--- src/rtl/mul_sequencer_pkg.sv ---
// mul_sequencer_pkg
// Shared definitions for the multiply sequencer and the A/B/C control datapath:
// opcode width, the opcode values the sequencer drives, the sequencer state
// encoding (4-bit binary, ST_IDLE = 0), and a helper that maps a state to its opcode.
// No ports (package).
package mul_sequencer_pkg;

   localparam int OPCODE_W = 12;

   localparam logic [OPCODE_W-1:0] OP_IDLE   = 12'b000000001001;
   localparam logic [OPCODE_W-1:0] OP_LD_X   = 12'b000000001011;
   localparam logic [OPCODE_W-1:0] OP_LD_Y   = 12'b000000001100;
   localparam logic [OPCODE_W-1:0] OP_AND0   = 12'b001000000101;
   localparam logic [OPCODE_W-1:0] OP_SHL_B  = 12'b001000010011;
   localparam logic [OPCODE_W-1:0] OP_SHR_C  = 12'b000000101010;
   localparam logic [OPCODE_W-1:0] OP_NEG_LD = 12'b100001001011;
   localparam logic [OPCODE_W-1:0] OP_NEG    = 12'b001000011000;
   localparam logic [OPCODE_W-1:0] OP_AO_A   = 12'b100000001001;
   localparam logic [OPCODE_W-1:0] OP_BO_B   = 12'b100001001011;
   localparam logic [OPCODE_W-1:0] OP_AND_CO = 12'b001110000101;
   localparam logic [OPCODE_W-1:0] OP_AO_C   = 12'b010000101100;
   localparam logic [OPCODE_W-1:0] OP_ADD    = 12'b000000000000;
   localparam logic [OPCODE_W-1:0] OP_CO_C   = 12'b010010001100;

   typedef enum logic [3:0] {
      ST_IDLE   = 4'd0,
      ST_LD_X   = 4'd1,
      ST_LD_Y   = 4'd2,
      ST_AND0   = 4'd3,
      ST_SHL_B  = 4'd4,
      ST_SHR_C  = 4'd5,
      ST_NEG_LD = 4'd6,
      ST_NEG    = 4'd7,
      ST_AO_A   = 4'd8,
      ST_BO_B   = 4'd9,
      ST_AND_CO = 4'd10,
      ST_AO_C   = 4'd11,
      ST_ADD    = 4'd12,
      ST_CO_C   = 4'd13,
      ST_DONE   = 4'd14
   } state_t;

   // IDLE and DONE both present the idle opcode to the datapath.
   function automatic logic [OPCODE_W-1:0] state_opcode(input state_t st);
      logic [OPCODE_W-1:0] op;
      op = OP_IDLE;
      case (st)
         ST_LD_X:   op = OP_LD_X;
         ST_LD_Y:   op = OP_LD_Y;
         ST_AND0:   op = OP_AND0;
         ST_SHL_B:  op = OP_SHL_B;
         ST_SHR_C:  op = OP_SHR_C;
         ST_NEG_LD: op = OP_NEG_LD;
         ST_NEG:    op = OP_NEG;
         ST_AO_A:   op = OP_AO_A;
         ST_BO_B:   op = OP_BO_B;
         ST_AND_CO: op = OP_AND_CO;
         ST_AO_C:   op = OP_AO_C;
         ST_ADD:    op = OP_ADD;
         ST_CO_C:   op = OP_CO_C;
         default:   op = OP_IDLE;
      endcase
      return op;
   endfunction

endpackage

--- src/rtl/mul_sequencer_step_timer.sv ---
// step_timer
// Counts how long the current sequencer step has been held and flags its final cycle.
// Ports:
//   clk       in  rising-edge clock
//   rst_n     in  asynchronous active-low reset
//   clear     in  restart the count (state is changing, or sequencer is idle)
//   step_last out high on the last cycle of a HOLD-cycle step (hold_cnt == HOLD-1)
module step_timer #(
   parameter int HOLD = 4
) (
   input  logic clk,
   input  logic rst_n,
   input  logic clear,
   output logic step_last
);

   localparam int CW = $clog2(HOLD);

   logic [CW-1:0] hold_cnt;

   assign step_last = (hold_cnt == CW'(HOLD - 1));

   // Hold counter: restarts whenever the owning FSM changes state, so every
   // step starts from zero regardless of how the previous one ended.
   always_ff @(posedge clk or negedge rst_n) begin
      if (!rst_n) begin
         hold_cnt <= '0;
      end else if (clear || step_last) begin
         hold_cnt <= '0;
      end else begin
         hold_cnt <= hold_cnt + 1'b1;
      end
   end

endmodule

--- src/rtl/mul_sequencer.sv ---
// mul_sequencer
// Drives the shift-and-add signed multiply program onto the control datapath's
// opcode bus: load X/Y, then per multiplier bit SHL_B .. CO_C, with a two-step
// negate of B inserted when the final shifted multiplier bit is negative.
// Ports:
//   clk    in   rising-edge clock
//   rst_n  in   asynchronous active-low reset
//   start  in   begin a sequence (only honoured in IDLE)
//   abort  in   synchronous cancel back to IDLE, no done pulse
//   c_msb  in   sign of the shifted multiplier (control Cout[15])
//   opcode out  registered opcode to the datapath
//   busy   out  high from the first LD_X cycle to the last CO_C cycle
//   done   out  one-cycle pulse (the DONE cycle)
//   iter   out  current loop iteration, 0 outside the loop
module mul_sequencer #(
   parameter int NBITS = 5,
   parameter int HOLD  = 4,
   parameter int OPW   = 12
) (
   input  logic           clk,
   input  logic           rst_n,
   input  logic           start,
   input  logic           abort,
   input  logic           c_msb,
   output logic [OPW-1:0] opcode,
   output logic           busy,
   output logic           done,
   output logic [3:0]     iter
);

   import mul_sequencer_pkg::*;

   state_t         state;
   state_t         state_next;
   logic [3:0]     iter_next;
   logic [OPW-1:0] opcode_next;
   logic           busy_next;
   logic           done_next;
   logic           step_last;
   logic           last_iter;
   logic           timer_clear;

   // Iteration limit is an explicit compare, so the counter never relies on wrap.
   assign last_iter   = (iter == 4'(NBITS - 1));
   assign timer_clear = (state_next != state) || (state == ST_IDLE);

   step_timer #(.HOLD(HOLD)) u_step_timer (
      .clk       (clk),
      .rst_n     (rst_n),
      .clear     (timer_clear),
      .step_last (step_last)
   );

   // Next-state, next-iteration and next-output decode. Outputs are computed
   // from the next state so that opcode/busy/done change on the same edge as
   // the state register.
   always_comb begin
      state_next = state;
      iter_next  = iter;
      if (abort) begin
         state_next = ST_IDLE;
         iter_next  = 4'd0;
      end else begin
         case (state)
            ST_IDLE: begin
               if (start) begin
                  state_next = ST_LD_X;
               end
            end
            ST_DONE: state_next = ST_IDLE;
            default: begin
               if (step_last) begin
                  case (state)
                     ST_LD_X:   state_next = ST_LD_Y;
                     ST_LD_Y:   state_next = ST_AND0;
                     ST_AND0:   state_next = ST_SHL_B;
                     ST_SHL_B:  state_next = ST_SHR_C;
                     // Only the final multiplier bit is a sign bit worth correcting.
                     ST_SHR_C:  state_next = (c_msb && last_iter) ? ST_NEG_LD : ST_AO_A;
                     ST_NEG_LD: state_next = ST_NEG;
                     ST_NEG:    state_next = ST_AO_A;
                     ST_AO_A:   state_next = ST_BO_B;
                     ST_BO_B:   state_next = ST_AND_CO;
                     ST_AND_CO: state_next = ST_AO_C;
                     ST_AO_C:   state_next = ST_ADD;
                     ST_ADD:    state_next = ST_CO_C;
                     ST_CO_C: begin
                        if (last_iter) begin
                           state_next = ST_DONE;
                           iter_next  = 4'd0;
                        end else begin
                           state_next = ST_SHL_B;
                           iter_next  = iter + 4'd1;
                        end
                     end
                     default: begin
                        state_next = ST_IDLE;
                        iter_next  = 4'd0;
                     end
                  endcase
               end
            end
         endcase
      end
      opcode_next = OPW'(state_opcode(state_next));
      busy_next   = (state_next != ST_IDLE) && (state_next != ST_DONE);
      done_next   = (state_next == ST_DONE);
   end

   // State and registered outputs; reset forces the idle picture immediately.
   always_ff @(posedge clk or negedge rst_n) begin
      if (!rst_n) begin
         state  <= ST_IDLE;
         iter   <= 4'd0;
         opcode <= OPW'(OP_IDLE);
         busy   <= 1'b0;
         done   <= 1'b0;
      end else begin
         state  <= state_next;
         iter   <= iter_next;
         opcode <= opcode_next;
         busy   <= busy_next;
         done   <= done_next;
      end
   end

endmodule

--- config.mk ---
export PLATFORM = ihp-sg13g2
export DESIGN_NAME = mul_sequencer
export DESIGN_NICKNAME = d
export VERILOG_FILES = /design/src/rtl/mul_sequencer_pkg.sv /design/src/rtl/mul_sequencer_step_timer.sv /design/src/rtl/mul_sequencer.sv
export SDC_FILE = /design/constraint.sdc
export NUM_CORES = 1
export LEC_CHECK = 0
export ABC_AREA = 1
export BUFFER_PORTS_ARGS = -buffer_cell sg13g2_buf_2
export CELL_PAD_IN_SITES_DETAIL_PLACEMENT = 0
export CELL_PAD_IN_SITES_GLOBAL_PLACEMENT = 1
export CORE_UTILIZATION = 45
export CTS_BUF_LIST = sg13g2_buf_4
export DETAILED_ROUTE_END_ITERATION = 8
export PLACE_DENSITY_LB_ADDON = 0.1
export SYNTH_ARGS = -nofsm -noshare
export SYNTH_HDL_FRONTEND = slang
export SYNTH_SLANG_ARGS = --single-unit
--- constraint.sdc ---
create_clock -name clk -period 2.1 [get_ports clk]
set_clock_uncertainty 0.15 [all_clocks]
set_input_delay 0.315 -clock clk [delete_from_list [all_inputs] [get_ports clk]]
set_output_delay 0.315 -clock clk [all_outputs]
set_load 0.005 [all_outputs]
* Yosys cells after proc, flatten, opt, wreduce, memory -nomap -nowiden *
Memory sizes are Yosys's and may differ from the RTL's. A register that Yosys moved wholly into a read port is not among the register bits.
Index checks and enable logic that the tools add are counted.

storage, ports and cells
  flip-flop bits (word level) = 12
  ROM bits = 192
  input port bits = 5
  output and inout port bits = 18
  logic and storage cells = 53
  memories kept = 1

cells by class
  add/sub/neg operators = 2
  equality and inequality tests = 21
  mux-type cells = 13
  reductions and logical operators = 11

memory list
  name              depth  width  read ports  clocked after Yosys merged registers in  write ports  line                     text
  (name not given)  16     12     1           1                                        0            mul_sequencer_pkg.sv:47  case (st)

operator list
  operator             count
  $pmux 4 s13          1
  $mux 4               9
  $eq 4x4->1 const B   8
  $eq 4x3->1 const B   5
  $pmux 4 s2           2
  $reduce_or 12->1     1
  $eq 4x2->1 const B   2
  $add 4x1->4 const B  1
  $eq 4x1->1 const B   1
  $logic_not 4->1      1
  $ne 2x1->1 const B   2
  $ne 4x4->1           1
  $ne 4x4->1 const B   1
  $reduce_bool 4->1    1
  $reduce_and 3->1     1
  $add 2x1->2 const B  1
  $eq 2x2->1 const B   1
  $logic_and 1x1->1    2
  $logic_or 1x1->1     2
  $mux 2               1
  $reduce_bool 2->1    1
  $reduce_or 2->1      1
  $logic_not 1->1      1

* Depth between registers and ports, before layout *
Gate-level depths: netlist of the first run.

  word-level depth = 11
  depth in mapped cells = 13

* Cells and area by module *
Synthesis of the first run repeated with hierarchy kept, for this count alone.

unflattened totals
  cells, all modules = 178
  area, all modules = 2474.8 um2

modules (own cells, without submodules)
  module         instances  cells an instance  area an instance (um2)  sequential area each (um2)
  mul_sequencer  1          169                2317.0                  1077.8
  step_timer     1          9                  157.9                   98.0

* Worst setup path after synthesis of the first run *
OpenSTA, ideal clock, no wires.

  path kind = input port to flip-flop
  start = input abort
  end = register opcode[9]
  library setup time = 120 ps
  data arrival time = 1042 ps
  path slack = 788 ps
  stages = 11
  cells stage by stage = inv_1 nand2_2 nor2_2 inv_2 nor2_2 nand2_2 nor2_2 inv_2 nor2_2 inv_1 nand3_1

on the way
  longest elaborated chain between the ends = 1

RTL lines
  element          line                 text
  start, declared  mul_sequencer.sv:23  input logic abort,
  $mux 4           mul_sequencer.sv:60  if (abort) begin
  end, declared    mul_sequencer.sv:25  output logic [OPW-1:0] opcode,

Every way passes these cells.
A chain may end at the register's enable or synchronous reset.

* Final worst setup path of the first run *
  start = register state[0]
  end = register opcode[3]

on the way
  longest elaborated chain between the ends = 5
  elaborated cells on any way between the ends = 20
  classes of those cells = eq/ne (14); mux (5); reduce/logical (1)

RTL lines
  element                             line                  text
  start, declared                     mul_sequencer.sv:33   state_t state;
  start signal, assigned              mul_sequencer.sv:119  state <= state_next;
  $eq 4x4->1 (tied with other cells)  mul_sequencer.sv:73   case (state)
  $pmux 4 s13                         mul_sequencer.sv:73
  $mux 4                              mul_sequencer.sv:72   if (step_last) begin
  $pmux 4 s2 (*)                      mul_sequencer.sv:64   case (state)
  $mux 4 (*)                          mul_sequencer.sv:60
  named net state_next[1]             mul_sequencer.sv:34   state_t state_next;

The timed path passes the listed nets; every way through them passes the cells marked *.

==> results of run 1 <==
layer usage:
metal | routed length (microns) | global-route usage [%] | vias up
Metal5 | 0 | 0 | -
Metal4 | 71 | 0 | 0
Metal3 | 1680 | 7.79 | 14
Metal2 | 2000 | 12.5 | 468
Metal1 | - | - | 615
placed cells by master, fill, tap and decap left out:
cell	netlist	final
nor2b_1	2	2
nor3_2	1	1
o21ai_1	8	8
buf_2	0	22
nor3_1	11	11
nand2_1	34	34
inv_1	16	16
inv_2	9	9
buf_1	0	3
and2_1	2	2
a22oi_1	1	1
nor2_1	22	22
nand2_2	9	9
dfrbpq_1	24	24
xnor2_1	2	2
a21oi_1	7	7
buf_4	0	5
nand2b_1	2	2
inv_4	1	1
nor2_2	8	8
nand3_1	12	12
registers in the layout, summed over array words and instances (netlist names):
signal                 cells
opcode                    12
done                       1
state                      4
busy                       1
iter                       4
u_step_timer.hold_cnt      2
power by group through the flow:
stage          clock, uW  sequential [uW]  combinational (uW)
2_1_floorplan          0              637                21.6
3_3_place_gp           0              637                37.4
3_5_place_dp           0              637                38.0
4_1_cts              181              630                38.4
5_1_grt              196              630                43.3
6_report             175              630                37.6
Yosys cell counts:
cell / count
nand2_1: 34
dfrbpq_1: 24
nor2_1: 22
inv_1: 16
nand3_1: 12
nor3_1: 11
inv_2: 9
nand2_2: 9
nor2_2: 8
o21ai_1: 8
a21oi_1: 7
and2_1: 2
nand2b_1: 2
nor2b_1: 2
xnor2_1: 2
a22oi_1: 1
inv_4: 1
nor3_2: 1
cell families (layout without fill, tap and decap cells):
group,Yosys count,count (layout),share of synthesized area [%]
xor gates and xnor gates,2,2,1.22
buffers and inverters,26,56,6.84
DFF,24,24,49.3
AOI/OAI and AO/OA,16,16,6.16
and+or+nand+nor,103,103,36.5
metrics by stage:
stage | util, % | std cells | power, uW | hold slack, ps
after CTS | 54.3 | 201 | 849 | 160
after global placement | 52.9 | 196 | 675 | 134
after global routing | 54.3 | 201 | 869 | 166
after detailed placement | 52.9 | 196 | 675 | 147
after floorplan | - | 171 | 659 | 121
final | 54.3 | 201 | 842 | 156
final cells by class:
class / instances / area [sq um]
clock buffer: 5 / 72.6
fill: 302 / 2250
inverter: 26 / 163
multi-input combinational: 121 / 1050
sequential: 24 / 1180
timing repair buffer: 25 / 221
worst min-delay path by stage:
stage	slack (ps)	startpoint	to	depth (start not counted)
final	160	u_step_timer.hold_cnt[0]	u_step_timer.hold_cnt[0]	1
after global routing	170	u_step_timer.hold_cnt[0]	u_step_timer.hold_cnt[0]	1
after CTS	160	u_step_timer.hold_cnt[0]	u_step_timer.hold_cnt[0]	1
after detailed placement	150	u_step_timer.hold_cnt[0]	u_step_timer.hold_cnt[0]	1
after global placement	130	u_step_timer.hold_cnt[0]	u_step_timer.hold_cnt[0]	1
after floorplan	120	u_step_timer.hold_cnt[0]	u_step_timer.hold_cnt[0]	1
worst max-delay path, delay by kind of cell, from the launching register on:
kind | cells | cell delay (ps)
buffers and inverters | 2 | 130
flip-flops | 1 | 300
AND/OR/NAND/NOR | 8 | 790
==> flow_metrics.env, run 1 <==
export IMPL_status="finished clean"
export IMPL_p_seq_share_pct=74.8
export IMPL_synth_warnings=1
export IMPL_report_final_slew_viol_count=0
export IMPL_setup_worst_path_end="opcode[3]"
export IMPL_rsz0062_at_grt="false"
export IMPL_placementRows=18
export IMPL_ctsHoldBuffers=0
export IMPL_ys_types=18
export IMPL_setup_viol=0
export IMPL_start_util_pct=48.4
export IMPL_cts_sinks=24
export IMPL_antenna_left=0
export IMPL_gp_congestion=0.454
export IMPL_intPower_uw=727
export IMPL_avgSynthCellArea_sq_um=14.0
export IMPL_wl_per_cell_microns=18.6
export IMPL_grt_pass1_vias=1128
export IMPL_grt_pass1_wl_mm=6.17
export IMPL_dieArea_sq_um=11600
export IMPL_grt_total_usage_pct=4.92
export IMPL_cp_max_fo=8
export IMPL_cellPowerDensity_nw_per_um2=314
export IMPL_cp_cell_sequence="inv_2 -> nand2_1 -> nor2_1 -> nor3_1 -> nand3_1 -> nand2_2 -> inv_1 -> nor2_1 -> nor2_1 -> nor3_1"
export IMPL_syn_inst=171
export IMPL_worst_pin_slew_ps=213
export IMPL_fanout_violations=0
export IMPL_yosys_register_bits=24
export IMPL_critPathArrivalTime_ps=1400
export IMPL_synth_seq_area_share_pct=49.3
export IMPL_place_area_sq_um=2610
export IMPL_die_y_microns=108
export IMPL_port_buffers=22
export IMPL_synth_area_sq_um=2390
export IMPL_slowest_stage="dfrbpq_1"
export IMPL_timing_rr_end="opcode[3]"
export IMPL_cts_root_buf="buf_4"
export IMPL_rr_startpoint="state[0]"
export IMPL_postCtsSetupBuffers=0
export IMPL_place_hpwl_mm=3.09
export IMPL_p_leak_uw=0.149
export IMPL_crit_top_cell="nor2_1"
export IMPL_syn2layout_area_growth_pct=12.3
export IMPL_drc=0
export IMPL_globalRouteOverflowTotal=0
export IMPL_coreArea_sq_um=4930
export IMPL_fin_nets=208
export IMPL_layout_drive_gt1_share_pct=27.4
export IMPL_clockBufferDepth=2
export IMPL_path_clk_slew_ps=40
export IMPL_power_frac_comb_pct=4.5
export IMPL_drv_cap=0
export IMPL_pin_count=23
export IMPL_routed_wl_mm=3.75
export IMPL_critPathMaxStageDelay_ps=300
export IMPL_insertion_delay_ps=190
export IMPL_period_needed_ps=1490
export IMPL_sw_frac_of_total_pct=13.7
export IMPL_cts_made_buffers=5
export IMPL_dr_pass1_iters=4
export IMPL_r2r_cells=10
export IMPL_required_ps=2010
export IMPL_critPathKind="reg -> reg"
export IMPL_grt_max_degree=9
export IMPL_p_switching_uw=116
export IMPL_taps=0
export IMPL_finalCritPeriodShare_pct=71.0
export IMPL_via_count=1097
export IMPL_max_slew_margin_rel_pct=91.5
export IMPL_hold_violations=0
export IMPL_hold_path_class="reg -> reg"
export IMPL_cts_resized=0
export IMPL_pre_cts_ws_ps=554
export IMPL_setup_tns_ps=0
export IMPL_via_per_inst=5.46
export IMPL_clockPowerShare_pct=20.7
export IMPL_cts_tree="built"
export IMPL_synth_area_top_cells="dfrbpq_1 (49%), nand2_1 (10%), nor2_1 (6.7%), nand3_1 (4.6%), nor3_1 (4.2%)"
export IMPL_setup_slack_ps=609
export IMPL_cp_end_kind="flip-flop"
export IMPL_ir_drop_mv=2.37
export IMPL_n_antenna_cell=0
export IMPL_drt_iter0_markers=25
export IMPL_cts_htree_levels=2
export IMPL_yosysTopAreaCell="dfrbpq_1"
export IMPL_synth_nets=176
export IMPL_crit_start="state[0]"
export IMPL_antenna_found_initial=0
export IMPL_maxClockFrequency_mhz=671
export IMPL_startpoint_type="flip-flop"
export IMPL_chipWidth_microns=108
export IMPL_rrSetupSlack_ps=610
export IMPL_final_area_sq_um=2680
export IMPL_synth_top_cell_area_share_pct=49.3
Power figures use the tool's default switching activity.
==> inputs of run 2 (changes only) <==
ABC_AREA = 0   (was 1)
CORE_UTILIZATION = 42   (was 45)
clock period = 1.25 ns   (was 2.1 ns; I/O delays follow)
==> run 2 against run 1 <==
The run now ends with setup timing unresolved. Design area grew 30%. Non-clock buffer count is 84 higher. Setup slack worse by 810 ps. Synthesized cell count down 6.4%. Clock-buffer cell count did not move. Worst hold slack lost 94 ps. Via count rose by 29%. Area after synthesis up 7.2%. Critical path type unchanged. Critical endpoint is now opcode[0]. Largest cell class is now multi-input combinational cells. Highest routed layer unchanged.
==> flow_metrics.env, run 2 <==
export IMPL_setup_viol=19
export IMPL_cts_htree_levels=2
export IMPL_path_clk_slew_ps=50
export IMPL_synth_nets=165
export IMPL_via_per_inst=5.29
export IMPL_yosys_register_bits=24
export IMPL_cts_sinks=24
export IMPL_synth_warnings=1
export IMPL_regMostFlops="opcode"
export IMPL_globalRouteOverflowTotal=0
export IMPL_worst_pin_slew_ps=234
export IMPL_grt_pass1_wl_mm=8.56
export IMPL_yosys_top_cells_count="dfrbpq_1 (24), o21ai_1 (20), nor2_1 (13)"
export IMPL_required_ps=1180
export IMPL_cts_root_buf="buf_4"
export IMPL_violations="setup timing"
export IMPL_placementRows=20
export IMPL_ys_types=32
export IMPL_fanout_violations=0
export IMPL_drc=0
export IMPL_dr_pass1_iters=4
export IMPL_final_util_pct=59.5
export IMPL_cp_end_kind="flip-flop"
export IMPL_maxClockFrequency_mhz=689
export IMPL_wl_per_cell_microns=20.0
export IMPL_finalCritPeriodShare_pct=116
export IMPL_cp_cell_sequence="or4_1 -> buf_2 -> o21ai_1 -> or3_1 -> buf_2 -> nand2b_1 -> nor2_2 -> o21ai_1 -> and4_1"
export IMPL_start_util_pct=43.5
export IMPL_cts_made_buffers=5
export IMPL_syn2layout_area_growth_pct=36.7
export IMPL_grt_total_usage_pct=5.97
export IMPL_die_y_microns=113
export IMPL_antenna_found_initial=0
export IMPL_n_antenna_cell=0
export IMPL_setup_slack_ps=-202
export IMPL_dieArea_sq_um=12800
export IMPL_antenna_left=0
export IMPL_coreArea_sq_um=5880
export IMPL_yosysMostFrequentCell="dfrbpq_1"
export IMPL_gp_congestion=0.453
export IMPL_synth_area_sq_um=2560
export IMPL_drv_cap=0
export IMPL_period_needed_ps=1450
export IMPL_p_leak_uw=0.163
export IMPL_place_hpwl_mm=3.94
export IMPL_cp_max_fo=6
export IMPL_insertion_delay_ps=190
export IMPL_ir_drop_mv=4.09
export IMPL_critPathMaxStageDelay_ps=230
export IMPL_startpoint_type="flip-flop"
export IMPL_synth_area_top_cells="dfrbpq_1 (46%), o21ai_1 (7.1%), nor2_1 (3.7%), nand2b_1 (3.5%), buf_4 (3.4%)"
export IMPL_cts_tree="built"
export IMPL_largest_register_ffs=12
export IMPL_chipWidth_microns=113
export IMPL_via_count=1418
export IMPL_cellPowerDensity_nw_per_um2=423
export IMPL_mostFrequentLayoutCells="buf_1 (63), buf_2 (40), o21ai_1 (20)"
export IMPL_fillers=350
export IMPL_layout_commonest_cell="buf_1"
export IMPL_top_regs="opcode: 12 flops, iter: 4 flops, state: 4 flops"
export IMPL_slowest_stage="or4_1"
export IMPL_rsz0062_at_grt="true"
export IMPL_hold_path_class="in -> async"
export IMPL_pin_count=23
export IMPL_synth_flop_cell="dfrbpq_1"
export IMPL_layout_drive_gt1_share_pct=31.7
export IMPL_max_slew_margin_rel_pct=90.7
export IMPL_grt_pass1_vias=1487
export IMPL_critPathArrivalTime_ps=1380
export IMPL_synth_top_cell_area_share_pct=46.0
export IMPL_grt_max_degree=9
export IMPL_port_buffers=22
export IMPL_yosysTopAreaCell="dfrbpq_1"
export IMPL_synth_seq_area_share_pct=46.0
export IMPL_critPathKind="reg -> reg"
export IMPL_clockBufferDepth=2
export IMPL_taps=0
export IMPL_fin_nets=272
export IMPL_status="finished, violations left"
export IMPL_report_final_slew_viol_count=0
export IMPL_hold_violations=0
export IMPL_power_uw=1480
export IMPL_drt_iter0_markers=69
export IMPL_syn_inst=160
export IMPL_routed_wl_mm=5.36
export IMPL_avgSynthCellArea_sq_um=16.0
[run 2: kinds of logic after synthesis]
family / count (synthesis) / synth area share [%]
AND/OR/NAND/NOR: 84 / 31.2
AO/OA/AOI/OAI: 32 / 11.8
flip-flops: 24 / 46.0
buffers and inverters: 17 / 8.94
multiplexers: 2 / 1.49
XOR/XNOR: 1 / 0.567
[run 2: final cells by class]
type                       count  area, sq um  share of cell area [%]
inverter                       8         49.0                    1.40
clock buffer                   5         72.6                    2.08
multi-input combinational    119         1240                    35.3
sequential                    24         1190                    34.0
clock inverter                 3         16.3                   0.467
timing repair buffer         109          934                    26.7
[run 2: repair_timing]
item | in CTS | in global routing
hold buffers | 0 | 0
setup buffers | 11 | 19
gates cloned | 0 | 0
pin swaps | 18 | 19
endpoints found under the setup margin | 20 | 24
gates resized for setup | 18 | 18
[run 2: worst paths after layout]
| check | from | cells after the start | slack, ps | to |
|---|---|---|---|---|
| setup / recovery | state[3] | 9 | -200 | opcode[0] |
| hold / removal | rst_n | 1 | 60 | opcode[5] |
| setup reg to reg | state[3] | 9 | -200 | opcode[0] |
| hold reg to reg | u_step_timer.hold_cnt[0] | 2 | 230 | u_step_timer.hold_cnt[0] |
| max in group asynchronous | rst_n | 2 | 580 | state[3] |
| min in group clk | abort | 3 | 110 | iter[0] |
[run 2: worst max-delay path, delay by kind of cell (launching register included)]
family	cells	cell delay [ps]
flops	1	220
compound gates	2	160
buf+inv	2	190
simple gates	5	630
[run 2: through the flow]
stage | worst slack, ps | TNS, ps | cells | instance area [sq um] | hold slack (ps)
finish | -202 | -2560 | 268 | 3500 | 62.1
global route | -327 | -5130 | 268 | 3500 | 61.0
floorplan | -148 | -1010 | 160 | 2580 | 93.3
CTS | -187 | -2420 | 263 | 3380 | 66.8
global placement | -255 | -3130 | 245 | 3150 | 207
detailed placement | -261 | -3290 | 245 | 3150 | 216
[run 2: per-layer routing]
metal   vias to the layer above  global-route usage [%]  routed length [microns]
Metal1                      787                       -                        -
Metal2                      616                    15.4                     3090
Metal3                       15                    9.12                     2170
Metal4                        0                   0.151                      102
Metal5                        -                       0                        0
[run 2: power breakdown]
part / switching [uW] / internal [uW] / total, uW
Clock: 161 / 155 / 316
Combinational: 53.7 / 51.8 / 106
Sequential: 5.45 / 1050 / 1060
Total: 220 / 1260 / 1480
==> inputs of run 3 (changes only) <==
PLACE_DENSITY_LB_ADDON = 0.15   (was 0.1)
==> run 3 against run 2 <==
The run still ends with setup timing unresolved. First-iteration DRC count is 25% lower. Non-clock buffer count stayed put. Via count increased by 1.5%. Combinational power fell by 7%. Final cell count unchanged. Die area did not move. Largest cell class unchanged. Core utilization is 1.2 points lower.
==> flow_metrics.env, run 3 (synthesis results as in run 2) <==
export IMPL_cts_sinks=24
export IMPL_critPathKind="reg -> reg"
export IMPL_finalCritPeriodShare_pct=122
export IMPL_antenna_found_initial=0
export IMPL_hold_violations=0
export IMPL_drt_iter0_markers=52
export IMPL_coreArea_sq_um=5880
export IMPL_routed_wl_mm=5.14
export IMPL_setup_slack_ps=-273
export IMPL_via_per_inst=5.37
export IMPL_power_uw=1470
export IMPL_ir_drop_mv=4.31
export IMPL_regMostFlops="opcode"
export IMPL_largest_register_ffs=12
export IMPL_place_hpwl_mm=3.91
export IMPL_holdWs_ps=56.5
export IMPL_cp_end_kind="flip-flop"
export IMPL_syn2layout_area_growth_pct=33.9
export IMPL_grt_max_degree=9
export IMPL_cts_tree="built"
export IMPL_top_regs="opcode: 12 flops, iter: 4 flops, state: 4 flops"
export IMPL_critPathArrivalTime_ps=1450
export IMPL_antenna_left=0
export IMPL_layout_drive_gt1_share_pct=28.0
export IMPL_cellPowerDensity_nw_per_um2=431
export IMPL_fanout_violations=0
export IMPL_drc=0
export IMPL_dieArea_sq_um=12800
export IMPL_via_count=1439
export IMPL_p_leak_uw=0.168
export IMPL_die_y_microns=113
export IMPL_dr_pass1_iters=4
export IMPL_grt_total_usage_pct=5.98
export IMPL_required_ps=1180
export IMPL_wl_per_cell_microns=19.2
export IMPL_taps=0
export IMPL_maxClockFrequency_mhz=656
export IMPL_fin_nets=272
export IMPL_report_final_slew_viol_count=0
export IMPL_max_slew_margin_rel_pct=92.3
export IMPL_rsz0062_at_grt="true"
export IMPL_n_antenna_cell=0
export IMPL_pre_cts_ws_ps=-276
export IMPL_insertion_delay_ps=190
export IMPL_start_util_pct=43.5
export IMPL_path_clk_slew_ps=40
export IMPL_mostFrequentLayoutCells="buf_1 (71), buf_2 (36), o21ai_1 (20)"
export IMPL_r2r_cells=10
export IMPL_layout_commonest_cell="buf_1"
export IMPL_pin_count=23
export IMPL_grt_pass1_wl_mm=8.45
export IMPL_chipWidth_microns=113
export IMPL_status="finished, violations left"
export IMPL_rr_startpoint="state[0]"
export IMPL_globalRouteOverflowTotal=0
export IMPL_drv_cap=0
export IMPL_startpoint_type="flip-flop"
export IMPL_timing_rr_end="busy"
export IMPL_clockBufferDepth=2
export IMPL_grt_pass1_vias=1475
export IMPL_worst_pin_slew_ps=193
export IMPL_hold_path_class="in -> async"
export IMPL_cp_max_fo=6
export IMPL_period_needed_ps=1520
export IMPL_cts_made_buffers=5
export IMPL_gp_congestion=0.455
export IMPL_setup_viol=19
export IMPL_rrSetupSlack_ps=-270
export IMPL_port_buffers=22
export IMPL_cts_htree_levels=2
export IMPL_cts_root_buf="buf_4"
export IMPL_placementRows=20
export IMPL_violations="setup timing"
run 3: changes by cell type in the layout (fill, tap and decap cells not counted), moves of 2 or more:
cell / before / now
buf_1: 63 / 71
buf_2: 40 / 36
buf_4: 8 / 6
buf_8: 3 / 1
run 3: worst max-delay path by stage:
stage	from	to
floorplan	state[2]	opcode[9]
global placement	state[1]	opcode[11]
detailed placement	state[1]	opcode[11]
CTS	state[0]	busy
global route	state[2]	opcode[11]
finish	state[0]	busy
run 3: routing by layer:
metal   vias to the layer above  wire length (microns)  global-route usage, %
Metal2                      616                   2920                   16.0
Metal4                        0                    189                      0
Metal3                       37                   2030                   8.75
Metal1                      786                      -                      -
Metal5                        -                      0                      0
run 3: power breakdown:
part | internal [uW] | switching (uW)
logic | 47.2 | 51.7
registers | 1050 | 4.30
clock network | 155 | 166
run 3: per-stage QoR:
stage                     cell area, sq um  setup TNS [ps]  utilization (%)  instances
after detailed placement              3140           -3150             53.4        246
after CTS                             3380           -3370             57.5        267
final                                 3430           -3110             58.3        268
after floorplan                       2580           -1010                -        160
after global routing                  3430           -5230             58.3        268
after global placement                3140           -2820             53.4        246
run 3: area by class of cell:
cell class | count | area (sq um)
fill | 339 | 2450
multi-input combinational | 119 | 1220
clock buffer | 5 | 72.6
sequential | 24 | 1190
inverter | 8 | 49.0
clock inverter | 3 | 16.3
timing repair buffer | 109 | 880
run 3: worst max-delay path, stage by stage (launching register included):
cell      delay, ps
dfrbpq_2        200
buf_1            70
or4_1           210
o21ai_1          40
or2_2           110
nand3b_1         90
buf_2           120
buf_1           110
o21ai_1          70
or2_1           110
a21o_1          110
run 3: timing repair:
action                                  CTS  global route
setup buffers                            15             7
gates cloned                              0             0
resized for setup                        13            11
hold buffers                              0             0
pin swaps                                15            10
endpoints found under the setup margin   20            24
